This run uses the ASAP7 PDK with modified .lib files. The gates' delay, capacitance and power values were changed, so the results differ from those of the original ASAP7. The other PDK files (.lef, .gds, wire RC) are unchanged.

### config.mk
export PLATFORM = asap7
export DESIGN_NAME = seg_scan_decoder_flat
export DESIGN_NICKNAME = d
export VERILOG_FILES = /design/src/rtl/seg_scan_decoder_if.sv /design/src/rtl/seg_scan_decoder.sv /design/src/flat_wrapper.sv
export SDC_FILE = /design/constraint.sdc
export NUM_CORES = 1
export LEC_CHECK = 0
export ABC_AREA = 1
export BUFFER_PORTS_ARGS = -buffer_cell BUFx4_ASAP7_75t_R
export CAP_MARGIN = 20
export CORE_MARGIN = 1
export CORE_UTILIZATION = 55
export CORNER = WC
export CTS_CLUSTER_DIAMETER = 15
export DETAILED_ROUTE_END_ITERATION = 6
export HOLD_SLACK_MARGIN = 8.0
export PLACE_DENSITY_LB_ADDON = 0.12
export SETUP_SLACK_MARGIN = 40.0
export SLEW_MARGIN = 5
export SYNTH_ARGS = -nofsm -noshare
export SYNTH_HDL_FRONTEND = slang
export SYNTH_SLANG_ARGS = --single-unit
export WC_NLDM_LIB_FILES = /design/modified/asap7sc7p5t_AO_RVT_SS_nldm_211120.lib /design/modified/asap7sc7p5t_INVBUF_RVT_SS_nldm_220122.lib /design/modified/asap7sc7p5t_OA_RVT_SS_nldm_211120.lib /design/modified/asap7sc7p5t_SIMPLE_RVT_SS_nldm_211120.lib /design/modified/asap7sc7p5t_SEQ_RVT_SS_nldm_220123.lib
### constraint.sdc
# times in ps, capacitances in fF
create_clock -name clk -period 1350 [get_ports clk]
set_input_delay 67.5 -clock clk [delete_from_list [all_inputs] [get_ports clk]]
set_output_delay 67.5 -clock clk [all_outputs]
set_load 0.5 [all_outputs]
### src/rtl/seg_scan_decoder_if.sv
// seg_scan_decoder_if: observed 7-segment display bus plus the recovered frame.
// master drives the display lines, slave is the decoder.
interface seg_scan_decoder_if;
    logic [7:0] seg;
    logic [3:0] digit;
    logic [3:0] units;
    logic [3:0] tens;
    logic [3:0] hundreds;
    logic [3:0] thousands;
    logic       frame_valid;
    logic       bad_glyph;
    logic       stall;
    logic [3:0] dp_out;

    modport master (
        output seg, digit,
        input  units, tens, hundreds, thousands, frame_valid, bad_glyph, stall, dp_out
    );

    modport slave (
        input  seg, digit,
        output units, tens, hundreds, thousands, frame_valid, bad_glyph, stall, dp_out
    );
endinterface

### src/rtl/seg_scan_decoder.sv
// seg_scan_decoder: recovers four decimal digits from a multiplexed 7-segment scan.
// Define SEG_SCAN_DP_CAPTURE_EN to also capture the per-digit decimal points.
module seg_scan_decoder #(
    parameter int unsigned SETTLE_CYCLES  = 16,
    parameter int unsigned TIMEOUT_CYCLES = 800000
) (
    input logic               clk,
    input logic               rst,
    seg_scan_decoder_if.slave bus
);

    typedef enum logic [1:0] {
        S_IDLE,
        S_SETTLE,
        S_CAPTURE,
        S_WAIT
    } state_t;

    localparam logic [7:0]  SETTLE_LAST = 8'(SETTLE_CYCLES - 1);
    localparam logic [23:0] TIMEOUT_VAL = 24'(TIMEOUT_CYCLES);

    state_t      state, state_nx;
    logic [7:0]  seg_m, seg_s;
    logic [3:0]  dig_m, dig_s;
    logic [7:0]  cmp_seg;
    logic [7:0]  hold_seg, hold_seg_nx;
    logic [3:0]  hold_dig, hold_dig_nx;
    logic [7:0]  settle_cnt, settle_cnt_nx;
    logic        legal, changed, capture;
    logic [1:0]  slot;
    logic [3:0]  glyph_val;
    logic [3:0]  mask, mask_nx;
    logic [3:0]  stage [4];
    logic [23:0] to_cnt, to_cnt_nx;
    logic        timed_out;
    logic [3:0]  units_q, tens_q, hundreds_q, thousands_q;
    logic        frame_valid_q, bad_glyph_q, stall_q;

    function automatic logic [3:0] decode(input logic [6:0] s);
        case (s)
            7'b1000000: decode = 4'd0;
            7'b1111001: decode = 4'd1;
            7'b0100100: decode = 4'd2;
            7'b0110000: decode = 4'd3;
            7'b0011001: decode = 4'd4;
            7'b0010010: decode = 4'd5;
            7'b0000010: decode = 4'd6;
            7'b1111000: decode = 4'd7;
            7'b0000000: decode = 4'd8;
            7'b0010000: decode = 4'd9;
            default:    decode = 4'hF;
        endcase
    endfunction

    always_ff @(posedge clk or posedge rst) begin
        if (rst) begin
            seg_m <= '1;
            seg_s <= '1;
            dig_m <= '1;
            dig_s <= '1;
        end else begin
            seg_m <= bus.seg;
            seg_s <= seg_m;
            dig_m <= bus.digit;
            dig_s <= dig_m;
        end
    end

`ifdef SEG_SCAN_DP_CAPTURE_EN
    assign cmp_seg = seg_s;
`else
    logic unused_dp;
    assign unused_dp = seg_s[7];
    assign cmp_seg   = {1'b0, seg_s[6:0]};
`endif

    assign legal   = (dig_s == 4'b1110) || (dig_s == 4'b1101) ||
                     (dig_s == 4'b1011) || (dig_s == 4'b0111);
    assign changed = (dig_s != hold_dig) || (cmp_seg != hold_seg);

    always_ff @(posedge clk or posedge rst) begin
        if (rst) begin
            state      <= S_IDLE;
            hold_seg   <= '1;
            hold_dig   <= '1;
            settle_cnt <= '0;
        end else begin
            state      <= state_nx;
            hold_seg   <= hold_seg_nx;
            hold_dig   <= hold_dig_nx;
            settle_cnt <= settle_cnt_nx;
        end
    end

    always_comb begin
        state_nx      = state;
        hold_seg_nx   = hold_seg;
        hold_dig_nx   = hold_dig;
        settle_cnt_nx = settle_cnt;
        capture       = 1'b0;
        case (state)
            S_IDLE: begin
                if (legal) begin
                    hold_seg_nx   = cmp_seg;
                    hold_dig_nx   = dig_s;
                    settle_cnt_nx = '0;
                    state_nx      = S_SETTLE;
                end
            end
            S_SETTLE: begin
                if (!legal) begin
                    state_nx = S_IDLE;
                end else if (changed) begin
                    hold_seg_nx   = cmp_seg;
                    hold_dig_nx   = dig_s;
                    settle_cnt_nx = '0;
                end else if (settle_cnt == SETTLE_LAST) begin
                    state_nx = S_CAPTURE;
                end else begin
                    settle_cnt_nx = settle_cnt + 8'd1;
                end
            end
            S_CAPTURE: begin
                capture  = 1'b1;
                state_nx = S_WAIT;
            end
            S_WAIT: begin
                // a change re-enters the IDLE decision on this same cycle
                if (changed) begin
                    if (legal) begin
                        hold_seg_nx   = cmp_seg;
                        hold_dig_nx   = dig_s;
                        settle_cnt_nx = '0;
                        state_nx      = S_SETTLE;
                    end else begin
                        state_nx = S_IDLE;
                    end
                end
            end
            default: state_nx = S_IDLE;
        endcase
    end

    always_comb begin
        case (hold_dig)
            4'b1101: slot = 2'd1;
            4'b1011: slot = 2'd2;
            4'b0111: slot = 2'd3;
            default: slot = 2'd0;
        endcase
    end

    assign glyph_val = decode(hold_seg[6:0]);
    assign to_cnt_nx = capture ? '0 : ((to_cnt == '1) ? to_cnt : to_cnt + 24'd1);
    assign timed_out = !capture && (to_cnt_nx >= TIMEOUT_VAL);

    always_comb begin
        mask_nx = mask;
        if (mask == 4'b1111 || timed_out) begin
            mask_nx = '0;
        end
        if (capture) begin
            mask_nx = mask_nx | ~hold_dig;
        end
    end

    always_ff @(posedge clk or posedge rst) begin
        if (rst) begin
            for (int unsigned i = 0; i < 4; i++) begin
                stage[i] <= 4'hF;
            end
            mask          <= '0;
            to_cnt        <= '0;
            units_q       <= 4'hF;
            tens_q        <= 4'hF;
            hundreds_q    <= 4'hF;
            thousands_q   <= 4'hF;
            frame_valid_q <= 1'b0;
            bad_glyph_q   <= 1'b0;
            stall_q       <= 1'b0;
        end else begin
            frame_valid_q <= 1'b0;
            if (mask == 4'b1111) begin
                units_q       <= stage[0];
                tens_q        <= stage[1];
                hundreds_q    <= stage[2];
                thousands_q   <= stage[3];
                frame_valid_q <= 1'b1;
            end
            if (capture) begin
                stage[slot] <= glyph_val;
                if (glyph_val == 4'hF) begin
                    bad_glyph_q <= 1'b1;
                end
            end
            mask   <= mask_nx;
            to_cnt <= to_cnt_nx;
            if (capture) begin
                stall_q <= 1'b0;
            end else if (timed_out) begin
                stall_q <= 1'b1;
            end
        end
    end

`ifdef SEG_SCAN_DP_CAPTURE_EN
    logic [3:0] stage_dp, dp_q;

    always_ff @(posedge clk or posedge rst) begin
        if (rst) begin
            stage_dp <= '0;
            dp_q     <= '0;
        end else begin
            if (mask == 4'b1111) begin
                dp_q <= stage_dp;
            end
            if (capture) begin
                stage_dp[slot] <= ~hold_seg[7];
            end
        end
    end

    assign bus.dp_out = dp_q;
`else
    assign bus.dp_out = '0;
`endif

    assign bus.units       = units_q;
    assign bus.tens        = tens_q;
    assign bus.hundreds    = hundreds_q;
    assign bus.thousands   = thousands_q;
    assign bus.frame_valid = frame_valid_q;
    assign bus.bad_glyph   = bad_glyph_q;
    assign bus.stall       = stall_q;

endmodule

### src/flat_wrapper.sv
// flat-port wrapper written by rule: the top's interface ports become plain ports
module seg_scan_decoder_flat 
#(
    parameter int unsigned SETTLE_CYCLES  = 16,
    parameter int unsigned TIMEOUT_CYCLES = 800000
)
  (clk, rst, bus_seg, bus_digit, bus_units, bus_tens, bus_hundreds, bus_thousands, bus_frame_valid, bus_bad_glyph, bus_stall, bus_dp_out);
  seg_scan_decoder_if bus_i ();
  input logic clk;
  input logic rst;
  input wire logic [$bits(bus_i.seg)-1:0] bus_seg;
  input wire logic [$bits(bus_i.digit)-1:0] bus_digit;
  output wire logic [$bits(bus_i.units)-1:0] bus_units;
  output wire logic [$bits(bus_i.tens)-1:0] bus_tens;
  output wire logic [$bits(bus_i.hundreds)-1:0] bus_hundreds;
  output wire logic [$bits(bus_i.thousands)-1:0] bus_thousands;
  output wire logic [$bits(bus_i.frame_valid)-1:0] bus_frame_valid;
  output wire logic [$bits(bus_i.bad_glyph)-1:0] bus_bad_glyph;
  output wire logic [$bits(bus_i.stall)-1:0] bus_stall;
  output wire logic [$bits(bus_i.dp_out)-1:0] bus_dp_out;
  assign bus_i.seg = bus_seg;
  assign bus_i.digit = bus_digit;
  assign bus_units = bus_i.units;
  assign bus_tens = bus_i.tens;
  assign bus_hundreds = bus_i.hundreds;
  assign bus_thousands = bus_i.thousands;
  assign bus_frame_valid = bus_i.frame_valid;
  assign bus_bad_glyph = bus_i.bad_glyph;
  assign bus_stall = bus_i.stall;
  assign bus_dp_out = bus_i.dp_out;
  seg_scan_decoder #(.SETTLE_CYCLES(SETTLE_CYCLES), .TIMEOUT_CYCLES(TIMEOUT_CYCLES)) u_core (.clk(clk), .rst(rst), .bus(bus_i));
endmodule
### asap7_excerpts/config.mk
# From asap7/config.mk (excerpt)
# The design's config.mk overrides what is set with ?=.
export DONT_USE_CELLS          = *x1p*_ASAP7* *xp*_ASAP7*
export DONT_USE_CELLS          += SDF* ICG*
export IO_PLACER_H             ?= M4
export IO_PLACER_V             ?= M5
export MIN_ROUTING_LAYER       ?= M2
export MIN_CLK_ROUTING_LAYER   ?= M4
export MAX_ROUTING_LAYER       ?= M7
### asap7_excerpts/tech.lef
# From asap7/lef/asap7_tech_1x_201209.lef (excerpt)
LAYER M1
  TYPE ROUTING ;
  DIRECTION VERTICAL ;
  PITCH 0.036 ;
  WIDTH 0.018 ;
END M1
LAYER M2
  TYPE ROUTING ;
  DIRECTION HORIZONTAL ;
  WIDTH 0.018 ;
  PITCH 0.045 0.036 ;
END M2
LAYER M3
  TYPE ROUTING ;
  DIRECTION VERTICAL ;
  PITCH 0.036 ;
  WIDTH 0.018 ;
END M3
LAYER M4
  TYPE ROUTING ;
  DIRECTION HORIZONTAL ;
  PITCH 0.048 ;
  WIDTH 0.024 ;
END M4
LAYER M5
  TYPE ROUTING ;
  DIRECTION VERTICAL ;
  PITCH 0.048 ;
  WIDTH 0.024 ;
END M5
LAYER M6
  TYPE ROUTING ;
  DIRECTION HORIZONTAL ;
  PITCH 0.064 ;
  WIDTH 0.032 ;
END M6
LAYER M7
  TYPE ROUTING ;
  DIRECTION VERTICAL ;
  PITCH 0.064 ;
  WIDTH 0.032 ;
  TYPE ROUTING ;
  DIRECTION VERTICAL ;
END M7
# From asap7/lef/asap7sc7p5t_28_R_1x_220121a.lef (excerpt)
SITE asap7sc7p5t
  CLASS CORE ;
  SIZE 0.054 BY 0.270 ;
END asap7sc7p5t
### asap7_excerpts/setRC.tcl
# From asap7/setRC.tcl (excerpt)
# Resistance in kohm and capacitance in fF, per um of wire. Final timing uses extracted values instead.
set_layer_rc -layer M2 -resistance 4.62311E-02 -capacitance 1.84542E-01
set_layer_rc -layer M3 -resistance 3.63251E-02 -capacitance 1.53955E-01
set_layer_rc -layer M4 -resistance 2.03083E-02 -capacitance 1.89434E-01
set_layer_rc -layer M5 -resistance 1.93005E-02 -capacitance 1.71593E-01
set_layer_rc -layer M6 -resistance 1.18619E-02 -capacitance 1.76146E-01
set_layer_rc -layer M7 -resistance 1.25311E-02 -capacitance 1.47030E-01
set_wire_rc -signal -resistance 3.23151E-02 -capacitance 1.73323E-01
set_wire_rc -clock -resistance 5.13971E-02 -capacitance 1.44549E-01
### asap7_excerpts/modified/cells.lib
/* modified .lib: these are not the original PDK's values */
/* An excerpt, not the whole library; the values are the modified ones that the flow read. It holds,
   for a selection of cell families, the type with the most total area after synthesis of run 1. It
   also covers part of the worst setup path after layout of run 1. Delay tables are given for some
   arcs of that path, cut to the rows and columns near its slews and loads. Further tables are
   examples, with their first few index points only. All files have the units and conditions of the
   first. Everything else is left out. */
/* /design/modified/asap7sc7p5t_AO_RVT_SS_nldm_211120.lib (modified) */
library (asap7sc7p5t_AO_RVT_SS_nldm_211120) {
  delay_model : table_lookup;
  capacitive_load_unit (1,ff);
  leakage_power_unit : "1pW";
  time_unit : "1ps";
  voltage_unit : "1V";
  input_threshold_pct_fall : 50;
  input_threshold_pct_rise : 50;
  nom_voltage : 0.63;
  output_threshold_pct_fall : 50;
  output_threshold_pct_rise : 50;
  slew_lower_threshold_pct_fall : 10;
  slew_lower_threshold_pct_rise : 10;
  slew_upper_threshold_pct_fall : 90;
  slew_upper_threshold_pct_rise : 90;
  lu_table_template (delay_template_7x7_x1) {
    variable_1 : input_net_transition;
    variable_2 : total_output_net_capacitance;
  }
  cell (AO21x1_ASAP7_75t_R) {
    area : 0.08748;
    leakage_power () {
      value : 829.696;
    }
    pin (Y) {
      direction : output;
      function : "(A1 * A2) + (B)";
      timing () {
        related_pin : "A1";
        timing_sense : positive_unate;
        timing_type : combinational;
        cell_rise (delay_template_7x7_x1) {
          index_1 ("5, 10");
          index_2 ("0.72, 1.44, 2.88");
          values ( \
            "31.3989, 38.0804, 50.3903", \
            "33.0057, 39.6911, 51.9992" \
          );
        }
      }
    }
    pin (A1) {
      direction : input;
      capacitance : 0.632842;
    }
    pin (A2) {
      direction : input;
      capacitance : 0.64975;
    }
    pin (B) {
      direction : input;
      capacitance : 0.650843;
    }
  }
}
/* /design/modified/asap7sc7p5t_INVBUF_RVT_SS_nldm_220122.lib (modified) */
library (asap7sc7p5t_INVBUF_RVT_SS_nldm_211120) {
  lu_table_template (delay_template_7x7_x1) {
    variable_1 : input_net_transition;
    variable_2 : total_output_net_capacitance;
  }
  cell (BUFx2_ASAP7_75t_R) {
    area : 0.0729;
    leakage_power () {
      value : 1508.72;
    }
    pin (Y) {
      direction : output;
      function : "A";
      timing () {
        related_pin : "A";
        timing_sense : positive_unate;
        timing_type : combinational;
        cell_rise (delay_template_7x7_x1) {
          index_1 ("80, 160");
          index_2 ("5.76, 11.52, 23.04, 46.08");
          values ( \
            "86.3771, 112.422, 163.698, 266.3", \
            "106.456, 132.657, 183.922, 286.332" \
          );
        }
      }
    }
    pin (A) {
      direction : input;
      capacitance : 0.541955;
    }
  }
  cell (INVx1_ASAP7_75t_R) {
    area : 0.04374;
    leakage_power () {
      value : 396.008;
    }
    pin (Y) {
      direction : output;
      function : "!A";
    }
    pin (A) {
      direction : input;
      capacitance : 0.61928;
    }
  }
  cell (INVx2_ASAP7_75t_R) {
    area : 0.05832;
    pin (Y) {
      direction : output;
      function : "!A";
      timing () {
        related_pin : "A";
        timing_sense : negative_unate;
        timing_type : combinational;
        cell_rise (delay_template_7x7_x1) {
          index_1 ("40, 80, 160, 320");
          index_2 ("1.44, 2.88, 5.76, 11.52");
          values ( \
            "28.2736, 38.5435, 53.5235, 80.6622", \
            "37.3512, 51.5792, 72.6727, 103.505", \
            "48.8917, 68.2561, 97.6128, 141.055", \
            "63.283, 90.0203, 130.824, 190.731" \
          );
        }
      }
    }
    pin (A) {
      direction : input;
      capacitance : 1.18702;
    }
  }
}
/* /design/modified/asap7sc7p5t_OA_RVT_SS_nldm_211120.lib (modified) */
library (asap7sc7p5t_OA_RVT_SS_nldm_211120) {
  lu_table_template (delay_template_7x7_x1) {
    variable_1 : input_net_transition;
    variable_2 : total_output_net_capacitance;
  }
  cell (OAI21x1_ASAP7_75t_R) {
    area : 0.11664;
    leakage_power () {
      value : 1183.71;
    }
    pin (Y) {
      direction : output;
      function : "(!A1 * !A2) + (!B)";
      timing () {
        related_pin : "A2";
        timing_sense : negative_unate;
        timing_type : combinational;
        cell_fall (delay_template_7x7_x1) {
          index_1 ("10, 20, 40");
          index_2 ("0.72, 1.44");
          values ( \
            "13.3465, 16.8023", \
            "16.1141, 19.71", \
            "20.3963, 24.5474" \
          );
        }
      }
    }
    pin (A1) {
      direction : input;
      capacitance : 1.01796;
    }
    pin (A2) {
      direction : input;
      capacitance : 0.865623;
    }
    pin (B) {
      direction : input;
      capacitance : 1.15588;
    }
  }
}
/* /design/modified/asap7sc7p5t_SIMPLE_RVT_SS_nldm_211120.lib (modified) */
library (asap7sc7p5t_SIMPLE_RVT_SS_nldm_211120) {
  lu_table_template (delay_template_7x7_x1) {
    variable_1 : input_net_transition;
    variable_2 : total_output_net_capacitance;
  }
  power_lut_template (power_template_7x7_x1) {
    variable_1 : input_transition_time;
    variable_2 : total_output_net_capacitance;
  }
  cell (AND3x1_ASAP7_75t_R) {
    area : 0.08748;
    leakage_power () {
      value : 1432.41;
    }
    pin (Y) {
      direction : output;
      function : "(A * B * C)";
      timing () {
        related_pin : "A";
        timing_sense : positive_unate;
        timing_type : combinational;
        cell_rise (delay_template_7x7_x1) {
          index_1 ("20, 40");
          index_2 ("0.72, 1.44");
          values ( \
            "52.0303, 60.4241", \
            "60.4105, 68.7779" \
          );
        }
      }
    }
    pin (A) {
      direction : input;
      capacitance : 0.576101;
    }
    pin (B) {
      direction : input;
      capacitance : 0.53669;
    }
    pin (C) {
      direction : input;
      capacitance : 0.53586;
    }
  }
  cell (NAND2x1_ASAP7_75t_R) {
    area : 0.08748;
    leakage_power () {
      value : 805.721;
    }
    pin (Y) {
      direction : output;
      function : "(!A) + (!B)";
      timing () {
        related_pin : "A";
        timing_sense : negative_unate;
        timing_type : combinational;
        cell_fall (delay_template_7x7_x1) {
          index_1 ("160, 320");
          index_2 ("0.72, 1.44");
          values ( \
            "24.2504, 30.7755", \
            "28.2901, 37.8012" \
          );
        }
      }
      internal_power () {
        related_pin : "B";
        rise_power (power_template_7x7_x1) {
          index_1 ("5, 10");
          index_2 ("0.72, 1.44, 2.88");
          values ( \
            "0.201284, 0.20758, 0.21216", \
            "0.193018, 0.200901, 0.206361" \
          );
        }
      }
    }
    pin (A) {
      direction : input;
      capacitance : 1.07288;
    }
    pin (B) {
      direction : input;
      capacitance : 1.07236;
    }
  }
  cell (NOR2x1_ASAP7_75t_R) {
    area : 0.08748;
    leakage_power () {
      value : 622.164;
    }
    pin (Y) {
      direction : output;
      function : "(!A * !B)";
      internal_power () {
        related_pin : "B";
        rise_power (power_template_7x7_x1) {
          index_1 ("5, 10");
          index_2 ("0.72, 1.44");
          values ( \
            "0.14325, 0.145335", \
            "0.13941, 0.14191" \
          );
        }
      }
    }
    pin (A) {
      direction : input;
      capacitance : 0.893195;
    }
    pin (B) {
      direction : input;
      capacitance : 0.907871;
    }
  }
  cell (NOR2x2_ASAP7_75t_R) {
    area : 0.1458;
    pin (Y) {
      direction : output;
      function : "(!A * !B)";
      timing () {
        related_pin : "B";
        timing_sense : negative_unate;
        timing_type : combinational;
        cell_fall (delay_template_7x7_x1) {
          index_1 ("40, 80");
          index_2 ("23.04, 46.08, 92.16");
          values ( \
            "96.891, 167.696, 309.037", \
            "116.3, 186.807, 328.092" \
          );
        }
      }
    }
    pin (A) {
      direction : input;
      capacitance : 1.71962;
    }
    pin (B) {
      direction : input;
      capacitance : 1.83086;
    }
  }
  cell (OR3x1_ASAP7_75t_R) {
    area : 0.08748;
    leakage_power () {
      value : 660.957;
    }
    pin (Y) {
      direction : output;
      function : "(A) + (B) + (C)";
      timing () {
        related_pin : "A";
        timing_sense : positive_unate;
        timing_type : combinational;
        cell_rise (delay_template_7x7_x1) {
          index_1 ("5, 10, 20");
          index_2 ("0.72, 1.44");
          values ( \
            "22.9085, 28.712", \
            "24.9852, 30.8173", \
            "29.1269, 34.928" \
          );
        }
      }
    }
    pin (A) {
      direction : input;
      capacitance : 0.510736;
    }
    pin (B) {
      direction : input;
      capacitance : 0.47514;
    }
    pin (C) {
      direction : input;
      capacitance : 0.475624;
    }
  }
  cell (TIEHIx1_ASAP7_75t_R) {
    area : 0.04374;
    leakage_power () {
      value : 0.767394;
    }
    pin (H) {
      direction : output;
      function : "1";
    }
  }
  cell (XNOR2x2_ASAP7_75t_R) {
    area : 0.16038;
    leakage_power () {
      value : 3050.36;
    }
    pin (Y) {
      direction : output;
      function : "(A * B) + (!A * !B)";
      timing () {
        related_pin : "A";
        timing_sense : positive_unate;
        timing_type : combinational;
        when : "B";
        cell_rise (delay_template_7x7_x1) {
          index_1 ("5, 10, 20");
          index_2 ("1.44, 2.88, 5.76");
          values ( \
            "37.7043, 44.6626, 56.6854", \
            "39.2691, 46.2299, 58.2538", \
            "42.3531, 49.3011, 61.3288" \
          );
        }
      }
    }
    pin (A) {
      direction : input;
      capacitance : 0.793928;
    }
    pin (B) {
      direction : input;
      capacitance : 0.755736;
    }
  }
}
/* /design/modified/asap7sc7p5t_SEQ_RVT_SS_nldm_220123.lib (modified) */
library (asap7sc7p5t_SEQ_RVT_SS_nldm_220123) {
  lu_table_template (delay_template_7x7) {
    variable_1 : input_net_transition;
    variable_2 : total_output_net_capacitance;
  }
  power_lut_template (passive_power_template_7x1) {
    variable_1 : input_transition_time;
  }
  cell (DFFASRHQNx1_ASAP7_75t_R) {
    area : 0.37908;
    leakage_power () {
      value : 3684.04;
    }
    pin (QN) {
      direction : output;
      function : "IQN";
      timing () {
        related_pin : "CLK";
        timing_sense : non_unate;
        timing_type : rising_edge;
        cell_fall (delay_template_7x7) {
          index_1 ("20, 40, 80, 160");
          index_2 ("2.88, 5.76");
          values ( \
            "130.225, 154.674", \
            "138.453, 162.885", \
            "151.606, 176.063", \
            "170.241, 194.702" \
          );
        }
      }
    }
    pin (CLK) {
      direction : input;
      capacitance : 0.499079;
      internal_power () {
        when : "(!D * !RESETN * !SETN * !QN)";
        rise_power (passive_power_template_7x1) {
          index_1 ("5, 10, 20");
          values ( \
            "0.193164, 0.191733, 0.189467" \
          );
        }
      }
    }
    pin (D) {
      direction : input;
      capacitance : 0.606983;
    }
    pin (RESETN) {
      direction : input;
      capacitance : 0.809629;
    }
    pin (SETN) {
      direction : input;
      capacitance : 1.18037;
    }
    ff (IQN,IQNN) {
      clear : "!SETN";
      clocked_on : "CLK";
      next_state : "!D";
      preset : "!RESETN";
    }
  }
}
The following results are with the modified .lib, not the original.
# The excerpt's cells in the synthesized netlist of run 1
# synth_cell_usage
cell,count,area_um2
DFFASRHQNx1,107,40.562
NAND2x1,72,6.299
NOR2x1,67,5.861
OAI21x1,44,5.132
INVx1,97,4.243
AO21x1,42,3.674
XNOR2x2,16,2.566
NOR2x2,8,1.166
OR3x1,12,1.050
BUFx2,10,0.729
AND3x1,7,0.612
INVx2,3,0.175
TIEHIx1,1,0.044
other types (24),100,13.093
total,586,85.206

# Slew, load and delay along the final worst setup path of run 1
# With extracted wires. A load is pins plus wire; the timer also models wire resistance, so a delay can differ from the table's value at that load.
# layout_launch
path_type,register -> register
launch_clk_at_ps,148.8
# layout_path_arcs
cell,pins,edges,wire_delay_in_ps,in_slew_ps,load_cap_fF,arc_delay_ps,t_out_ps
DFFASRHQNx1,CLK -> QN,rise -> fall,0.0,75.3,2.99,150.9,299.8
INVx2,A -> Y,fall -> rise,0.2,73.2,4.61,61.2,361.2
NOR2x2,B -> Y,rise -> fall,0.3,78.2,23.48,115.2,476.7
INVx2,A -> Y,fall -> rise,3.6,179.0,3.71,79.5,559.8
BUFx2,A -> Y,rise -> rise,0.1,104.5,21.47,158.7,718.6
NAND2x1,A -> Y,rise -> fall,8.0,235.1,0.75,26.5,753.1
INVx1,A -> Y,fall -> rise,0.1,33.0,1.24,33.7,786.8
AND3x1,A -> Y,rise -> rise,0.1,39.8,1.40,68.2,855.1
OAI21x1,B -> Y,rise -> fall,0.2,42.8,2.87,36.2,891.4
NAND2x1,B -> Y,fall -> rise,0.3,42.7,1.03,22.1,913.9
OAI21x1,A2 -> Y,rise -> fall,0.1,27.3,1.36,21.0,935.0
INVx2,A -> Y,fall -> rise,0.1,63.8,0.66,26.9,962.0
# layout_capture
t_arrival_ps,962.0
required_ps,1466.0
setup_slack_ps,504.0

The following results are with the modified .lib, not the original.
==> results of run 1 <==
==> area by class of cell <==
type | count | area [um2]
fillers | 774 | 51.15
flip-flops and latches | 107 | 40.56
multi-input cells | 360 | 38.39
repair buffers | 69 | 6.065
tie cells | 111 | 4.855
inverters | 100 | 4.491
well taps | 90 | 2.624
clock inverters | 6 | 1.414
clock buffers | 10 | 1.356
==> power groups by stage <==
stage,Combinational (mW),Sequential (mW),Clock [mW]
5_1_grt,0.0845,0.0887,0.0577
3_5_place_dp,0.0779,0.0893,0
4_1_cts,0.0799,0.0876,0.0556
3_3_place_gp,0.0770,0.0890,0
2_1_floorplan,0.0637,0.0872,0
6_report,0.0796,0.0875,0.0548
==> state kept, by name, summed over array words and instances (netlist names) <==
register                flops
u_core.seg_m                7
u_core.settle_cnt           8
u_core.seg_s                7
u_core.dig_s                4
u_core.bus.frame_valid      1
u_core.stage               16
u_core.dig_m                4
u_core.state                2
u_core.hold_dig             4
u_core.bus.bad_glyph        1
u_core.bus.stall            1
u_core.to_cnt              24
u_core.bus.thousands        4
u_core.hold_seg             8
u_core.bus.tens             4
u_core.mask                 4
u_core.bus.hundreds         4
u_core.bus.units            4
==> cell families after synthesis <==
kind of cell | Yosys count | synth area share, %
xor+xnor | 23 | 4.346
simple gates | 217 | 25.60
flops | 107 | 47.60
buf+inv | 117 | 7.238
compound gates | 120 | 15.11
other cells | 2 | 0.1027
==> through the flow <==
step | total power, mW | worst slack [ps] | hold WS, ps
5_1_grt | 0.2309 | 467.0 | 22.71
4_1_cts | 0.2231 | 501.8 | 30.58
3_3_place_gp | 0.1660 | 529.3 | 88.78
2_1_floorplan | 0.1509 | 538.2 | 45.06
3_5_place_dp | 0.1672 | 519.6 | 89.39
6_report | 0.2219 | 504.0 | 36.44
==> worst max path at each step <==
stage | to | slack (ps)
after floorplan | u_core.bus.hundreds[0] | 538
after global placement | u_core.bus.stall | 529
after detailed placement | u_core.bus.stall | 520
after CTS | u_core.bus.stall | 502
after global routing | u_core.bus.stall | 467
final | u_core.bus.stall | 504
==> cell usage in the layout, fill, tap and decap left out, types with 11 or more instances in the layout <==
master       netlist  routed
AO21x1            42      42
AOI21x1           11      11
BUFx2             10      37
BUFx4              0      40
DFFASRHQNx1      107     107
INVx1             97      96
NAND2x1           72      72
NAND3x1           12      12
NOR2x1            67      67
OA21x2            11      11
OAI21x1           44      44
OR3x1             12      12
TIEHIx1            1     107
XNOR2x2           16      16
==> layer usage <==
layer	share of wire (%)	vias to the layer above
M1	-	2074
M2	39	2940
M3	53	168
M4	5.9	23
M5	2.0	0
M6	0	0
M7	0	-
==> tightest hold or removal path, delay by kind of cell <==
kind / cells / cell delay, ps
buffers and inverters: 4 / 166
==> repair_timing <==
action,in CTS,in global routing
hold buffers,35,0
setup buffers,0,0
endpoints found under the hold margin,51,0
==> flow_metrics.py, run 1 <==
metrics = {
    "place": {
        "place_congestion": 0.5251,
        "dp_hpwl_um": 933.8,
        "placed_area_um2": 94.43,
        "dpl.cell_count": 802,
        "port_buffers": 31,
    },
    "synthesis": {
        "syn_avg_cell_area_um2": 0.1454,
        "synth_seq_cells": 107,
        "synth.most_common_cell": "DFFASRHQNx1",
        "yosysWarnings": 1,
        "synth_commonest_cells": "DFFASRHQNx1 (107), INVx1 (97), NAND2x1 (72), NOR2x1 (67), OAI21x1 (44)",
        "async_flop_share_pct": 100.0,
        "netlist-cell-type-count": 37,
        "synth_area_leaders": "DFFASRHQNx1 (48%), NAND2x1 (7.4%), NOR2x1 (6.9%)",
        "syn-cell-area_um2": 85.21,
        "netlist.top_cell.by_area": "DFFASRHQNx1",
        "yosysSeqAreaShare_pct": 47.60,
        "synthFlopType": "DFFASRHQNx1",
        "netlist.area_leader.share_pct": 47.60,
        "synthCells": 586,
    },
    "floorplan": {
        "rows": 45,
        "core_um2": 150.9,
        "die_area_um2": 208.7,
        "io_pins": 37,
        "die_w_um": 14.45,
        "start_util_pct": 56.46,
        "dieHeight_um": 14.45,
    },
    "critical_path": {
        "critPathRequiredTime_ps": 1466,
        "arrival_ps": 962,
        "reg2reg_depth": 11,
        "path_buf_inv": 5,
        "crit_type": "register to register",
        "end_kind": "register",
        "cp_slowest_stage_delay_ps": 159,
        "cp.depth": 11,
        "reg2reg_slack_ps": 504,
        "startpoint": "u_core.state[0]",
        "slowest_stage": "BUFx2",
        "cp_cell_sequence": "INVx2, NOR2x2, INVx2, BUFx2, NAND2x1, INVx1, AND3x1, OAI21x1, NAND2x1, OAI21x1, INVx2",
        "start_kind": "register",
        "reg2reg_to": "u_core.bus.stall",
        "cp_top_family": "buffers and inverters",
        "cpMostUsedCell": "INVx2",
        "cp_max_fo": 18,
        "crit-reg2reg-launch": "u_core.state[0]",
    },
    "pwr": {
        "p_comb_share_pct": 35.9,
        "peakVddDrop_uv": 835.0,
        "clock_power_share_pct": 24.7,
        "p_sw_mw": 0.08953,
        "switching_share_pct": 40.34,
        "p_int_mw": 0.1317,
        "pwr-share-seq_pct": 39.4,
        "power.density_nw_per_um2": 2225,
        "p_leak_nw": 686.9,
    },
    "route": {
        "via_per_inst": 6.102,
        "drt-total-wl_um": 1316,
        "m3_length_um": 695,
        "remaining_drc_errors": 0,
        "wl_per_cell_um": 1.543,
        "routed-via-count": 5205,
        "m2_length_um": 515,
        "route.m4.wl_um": 78,
        "dr.pass1.iters": 4,
        "ant_nets": 0,
        "drt_iter0_markers": 110,
    },
    "sta": {
        "drv_slew": 0,
        "slew_headroom_pct": 18.94,
        "rsz0062_at_grt": "no",
        "setup-violations-final": 0,
        "finalSetupTns_ps": 0,
        "tightest_slew_ps": 259.4,
        "skew_ps": 13.09,
        "min_period_ps": 846.0,
        "max_freq_mhz": 1182,
        "hold_viol_final": 0,
        "fin_crit_sh_pct": 62.67,
    },
    "layout": {
        "utilization_pct": 66.11,
        "fin_nets": 772,
        "design_area_um2": 99.76,
        "final_cells": 853,
        "drive_gt1_share_pct": 19.79,
        "diodes": 0,
        "area_growth_pct": 17.08,
    },
    "grt": {
        "gr-total-overflow": 0,
        "use_m4_pct": 1.924,
        "grt_max_degree": 68,
        "top_usage_layer": "M2",
        "grt_use_m2_pct": 18.06,
        "grtUsageTotal_pct": 8.121,
        "grt_first_pass_wirelength_um": 2258,
        "grtUsagem3_pct": 17.25,
        "grt_pass1_vias": 5012,
    },
    "cts": {
        "htreeDepth": 3,
        "clk_latency_ps": 151,
        "cts.sinks": 107,
        "cts_tree": "done",
        "cts_resized": 0,
        "numCtsBuffers": 9,
        "cts-root-buf": "BUFx4",
        "cts_max_path_buffers": 2,
        "cts.clk_slew.worst_paths_ps": 78,
    },
    "min_path": {
        "min_path_type": "input port to register",
        "whs_path_depth": 4,
        "min_to": "u_core.seg_m[2]",
        "holdCritStartpoint": "bus_seg[2]",
    },
    "job": {
        "max-cap-violations": 0,
    },
    "outcome": {
        "status": "complete, no violations",
    },
}
Power figures use the tool's default switching activity.
==> run 2: changes to the inputs <==
--- a/config.mk
+++ b/config.mk
@@ -9,7 +9,7 @@
 export BUFFER_PORTS_ARGS = -buffer_cell BUFx4_ASAP7_75t_R
 export CAP_MARGIN = 20
 export CORE_MARGIN = 1
-export CORE_UTILIZATION = 55
+export CORE_UTILIZATION = 60
 export CORNER = WC
 export CTS_CLUSTER_DIAMETER = 15
 export DETAILED_ROUTE_END_ITERATION = 6
==> constraint.sdc (replaced) <==
# times in ps, capacitances in fF
create_clock -name clk -period 860 [get_ports clk]
set_input_delay 43 -clock clk [delete_from_list [all_inputs] [get_ports clk]]
set_output_delay 43 -clock clk [all_outputs]
set_load 0.5 [all_outputs]
The following results are with the modified .lib, not the original.
==> run 2 against run 1 <==
Cell count increased by 0.59%. Sequential share of layout area decreased by 0.11 points. Flip-flop and latch count unchanged. Highest routed layer unchanged. Setup slack got worse by 370 ps. Final area increased by 0.26%. Global-route usage increased by 0.91 points. Via count increased by 1.6%. Hold slack got worse by 14 ps. Largest cell class unchanged. Largest power group unchanged. Clock-buffer cell count increased by 3. Clock power increased by 61%. Critical path depth decreased by 4.
==> flow_metrics.py, run 2 (same netlist as run 1, synthesis figures left out) <==
metrics = {
    "outcome": {
        "status": "complete, no violations",
    },
    "critical_path": {
        "start_kind": "register",
        "arrival_ps": 840,
        "slowest_stage": "DFFASRHQNx1",
        "cp_slowest_stage_delay_ps": 150,
        "end_kind": "register",
        "cpMostUsedCell": "INVx2",
        "reg2reg_slack_ps": 139,
        "cp_max_fo": 14,
        "cp_top_family": "buffers and inverters",
        "path_buf_inv": 4,
        "cp_cell_sequence": "INVx2, NOR2x2, INVx2, BUFx2, NOR2x1, INVx1, OA21x2",
        "reg2reg_depth": 7,
        "reg2reg_to": "u_core.stage[8]",
        "crit_type": "register to register",
        "critPathRequiredTime_ps": 978,
        "crit-reg2reg-launch": "u_core.state[0]",
    },
    "min_path": {
        "min_path_type": "input port to register",
        "min_to": "u_core.dig_m[3]",
        "holdCritStartpoint": "bus_digit[3]",
        "whs_path_depth": 4,
    },
    "layout": {
        "final_cells": 858,
        "drive_gt1_share_pct": 20.73,
        "largestRegisters": "u_core.to_cnt x24, u_core.stage x16",
        "regArea_um2": 40.56,
        "max_flop_register": "u_core.to_cnt",
        "mostFrequentLayoutCells": "DFFASRHQNx1 (107), TIEHIx1 (107), INVx1 (96), NAND2x1 (72), NOR2x1 (67)",
        "area_growth_pct": 17.38,
        "nFillCells": 682,
        "diodes": 0,
        "fin_nets": 782,
        "largest_reg_flops": 24,
        "multiInputGateArea_um2": 38.39,
    },
    "sta": {
        "rsz0062_at_grt": "no",
        "finalSetupTns_ps": 0,
        "tightest_slew_ps": 268.6,
        "fin_crit_sh_pct": 83.88,
        "setup-violations-final": 0,
        "slew_headroom_pct": 16.05,
        "min_period_ps": 721.4,
        "skew_ps": 13.71,
        "hold_viol_final": 0,
        "drv_slew": 0,
        "max_freq_mhz": 1386,
    },
    "route": {
        "dr.pass1.iters": 3,
        "drt_iter0_markers": 93,
        "remaining_drc_errors": 0,
        "via_per_inst": 6.161,
        "ant_nets": 0,
        "drt-total-wl_um": 1333,
        "wl_per_cell_um": 1.554,
        "m2_length_um": 500,
        "routed-via-count": 5286,
        "m3_length_um": 729,
        "route.m4.wl_um": 74,
    },
    "cts": {
        "cts_max_path_buffers": 2,
        "cts-root-buf": "BUFx4",
        "numCtsBuffers": 9,
        "htreeDepth": 3,
        "cts_tree": "done",
        "clk_latency_ps": 148,
        "cts.sinks": 107,
        "cts.clk_slew.worst_paths_ps": 71,
        "cts_resized": 0,
    },
    "pwr": {
        "peakVddDrop_uv": 1566,
        "p_leak_nw": 698.8,
        "power.density_nw_per_um2": 3516,
    },
    "floorplan": {
        "dieHeight_um": 13.92,
        "rows": 43,
        "start_util_pct": 61.78,
        "die_w_um": 13.92,
        "io_pins": 37,
        "die_area_um2": 193.7,
        "core_um2": 137.9,
    },
    "grt": {
        "grtUsageTotal_pct": 9.031,
        "grt_max_degree": 51,
        "grt_first_pass_wirelength_um": 2329,
        "gr-total-overflow": 0,
        "grt_pass1_vias": 5194,
    },
    "place": {
        "place_congestion": 0.5159,
        "port_buffers": 31,
        "dpl.cell_count": 801,
        "dp_hpwl_um": 934.1,
    },
    "job": {
        "max-cap-violations": 0,
    },
}
==> run 2: changes by cell type in the layout (fill, tap and decap cells not counted) <==
cell and delta:
BUFx6f +1, INVx11 -1, BUFx4f +1, BUFx10 -1
CKINVDCx8 -2, INVx6 -1, BUFx2 +9, BUFx24 +1
BUFx3 +2
==> run 2: worst max path at each step <==
stage	from	slack, ps	to	cells after the start
CTS	u_core.state[0]	137	u_core.stage[8]	7
floorplan	rst	73	u_core.bus.hundreds[0]	1
finish	u_core.state[0]	139	u_core.stage[8]	7
global placement	u_core.to_cnt[13]	172	u_core.mask[1]	12
global route	u_core.state[0]	112	u_core.stage[8]	7
detailed placement	u_core.state[0]	153	u_core.stage[8]	7
==> run 2: metal layers <==
layer	global-route usage, %	part of all wire (%)	vias to the layer above
M1	-	-	2092
M2	20.10	38	2981
M3	19.36	55	188
M4	2.052	5.6	25
M5	2.590	2.2	0
M6	0	0	0
M7	0	0	-
==> run 2: worst register-to-register path: stages (launching register included) <==
cell and delay [ps]:
DFFASRHQNx1 150, INVx2 62, NOR2x2 45, INVx2 108
BUFx2 123, NOR2x1 90, INVx1 66, OA21x2 52
==> run 2: where the power goes <==
group / internal (mW) / switching, mW
logic: 0.0572 / 0.0685
clock network: 0.0454 / 0.0428
registers: 0.114 / 0.0229
total: 0.217 / 0.134
==> run 2: repair_timing <==
action                    in CTS  in global routing
hold buffers                  35                  7
hold endpoints to repair      59                  7
setup buffers                  0                  0
==> run 2: area by class of cell <==
| type | instances | area share (%) |
|---|---|---|
| multi-input combinational | 360 | 38.38 |
| timing repair buffer | 79 | 6.764 |
| inverter | 100 | 4.490 |
| clock buffer | 13 | 1.983 |
| tap | 86 | 2.507 |
| tie | 111 | 4.854 |
| sequential | 107 | 40.55 |
| clock inverter | 2 | 0.4665 |
==> run 2: metrics by stage <==
stage	cell area [um2]	utilization [%]	hold WS (ps)	worst slack, ps	total power [mW]
6_report	100.0	72.52	22.74	138.6	0.3516
5_1_grt	100.0	72.52	9.472	111.9	0.3659
4_1_cts	99.51	72.15	11.53	136.6	0.3524
3_5_place_dp	94.51	68.52	73.64	153.4	0.2632
3_3_place_gp	94.51	68.52	73.52	172.2	0.2608
2_1_floorplan	89.99	-	20.56	72.74	0.2365
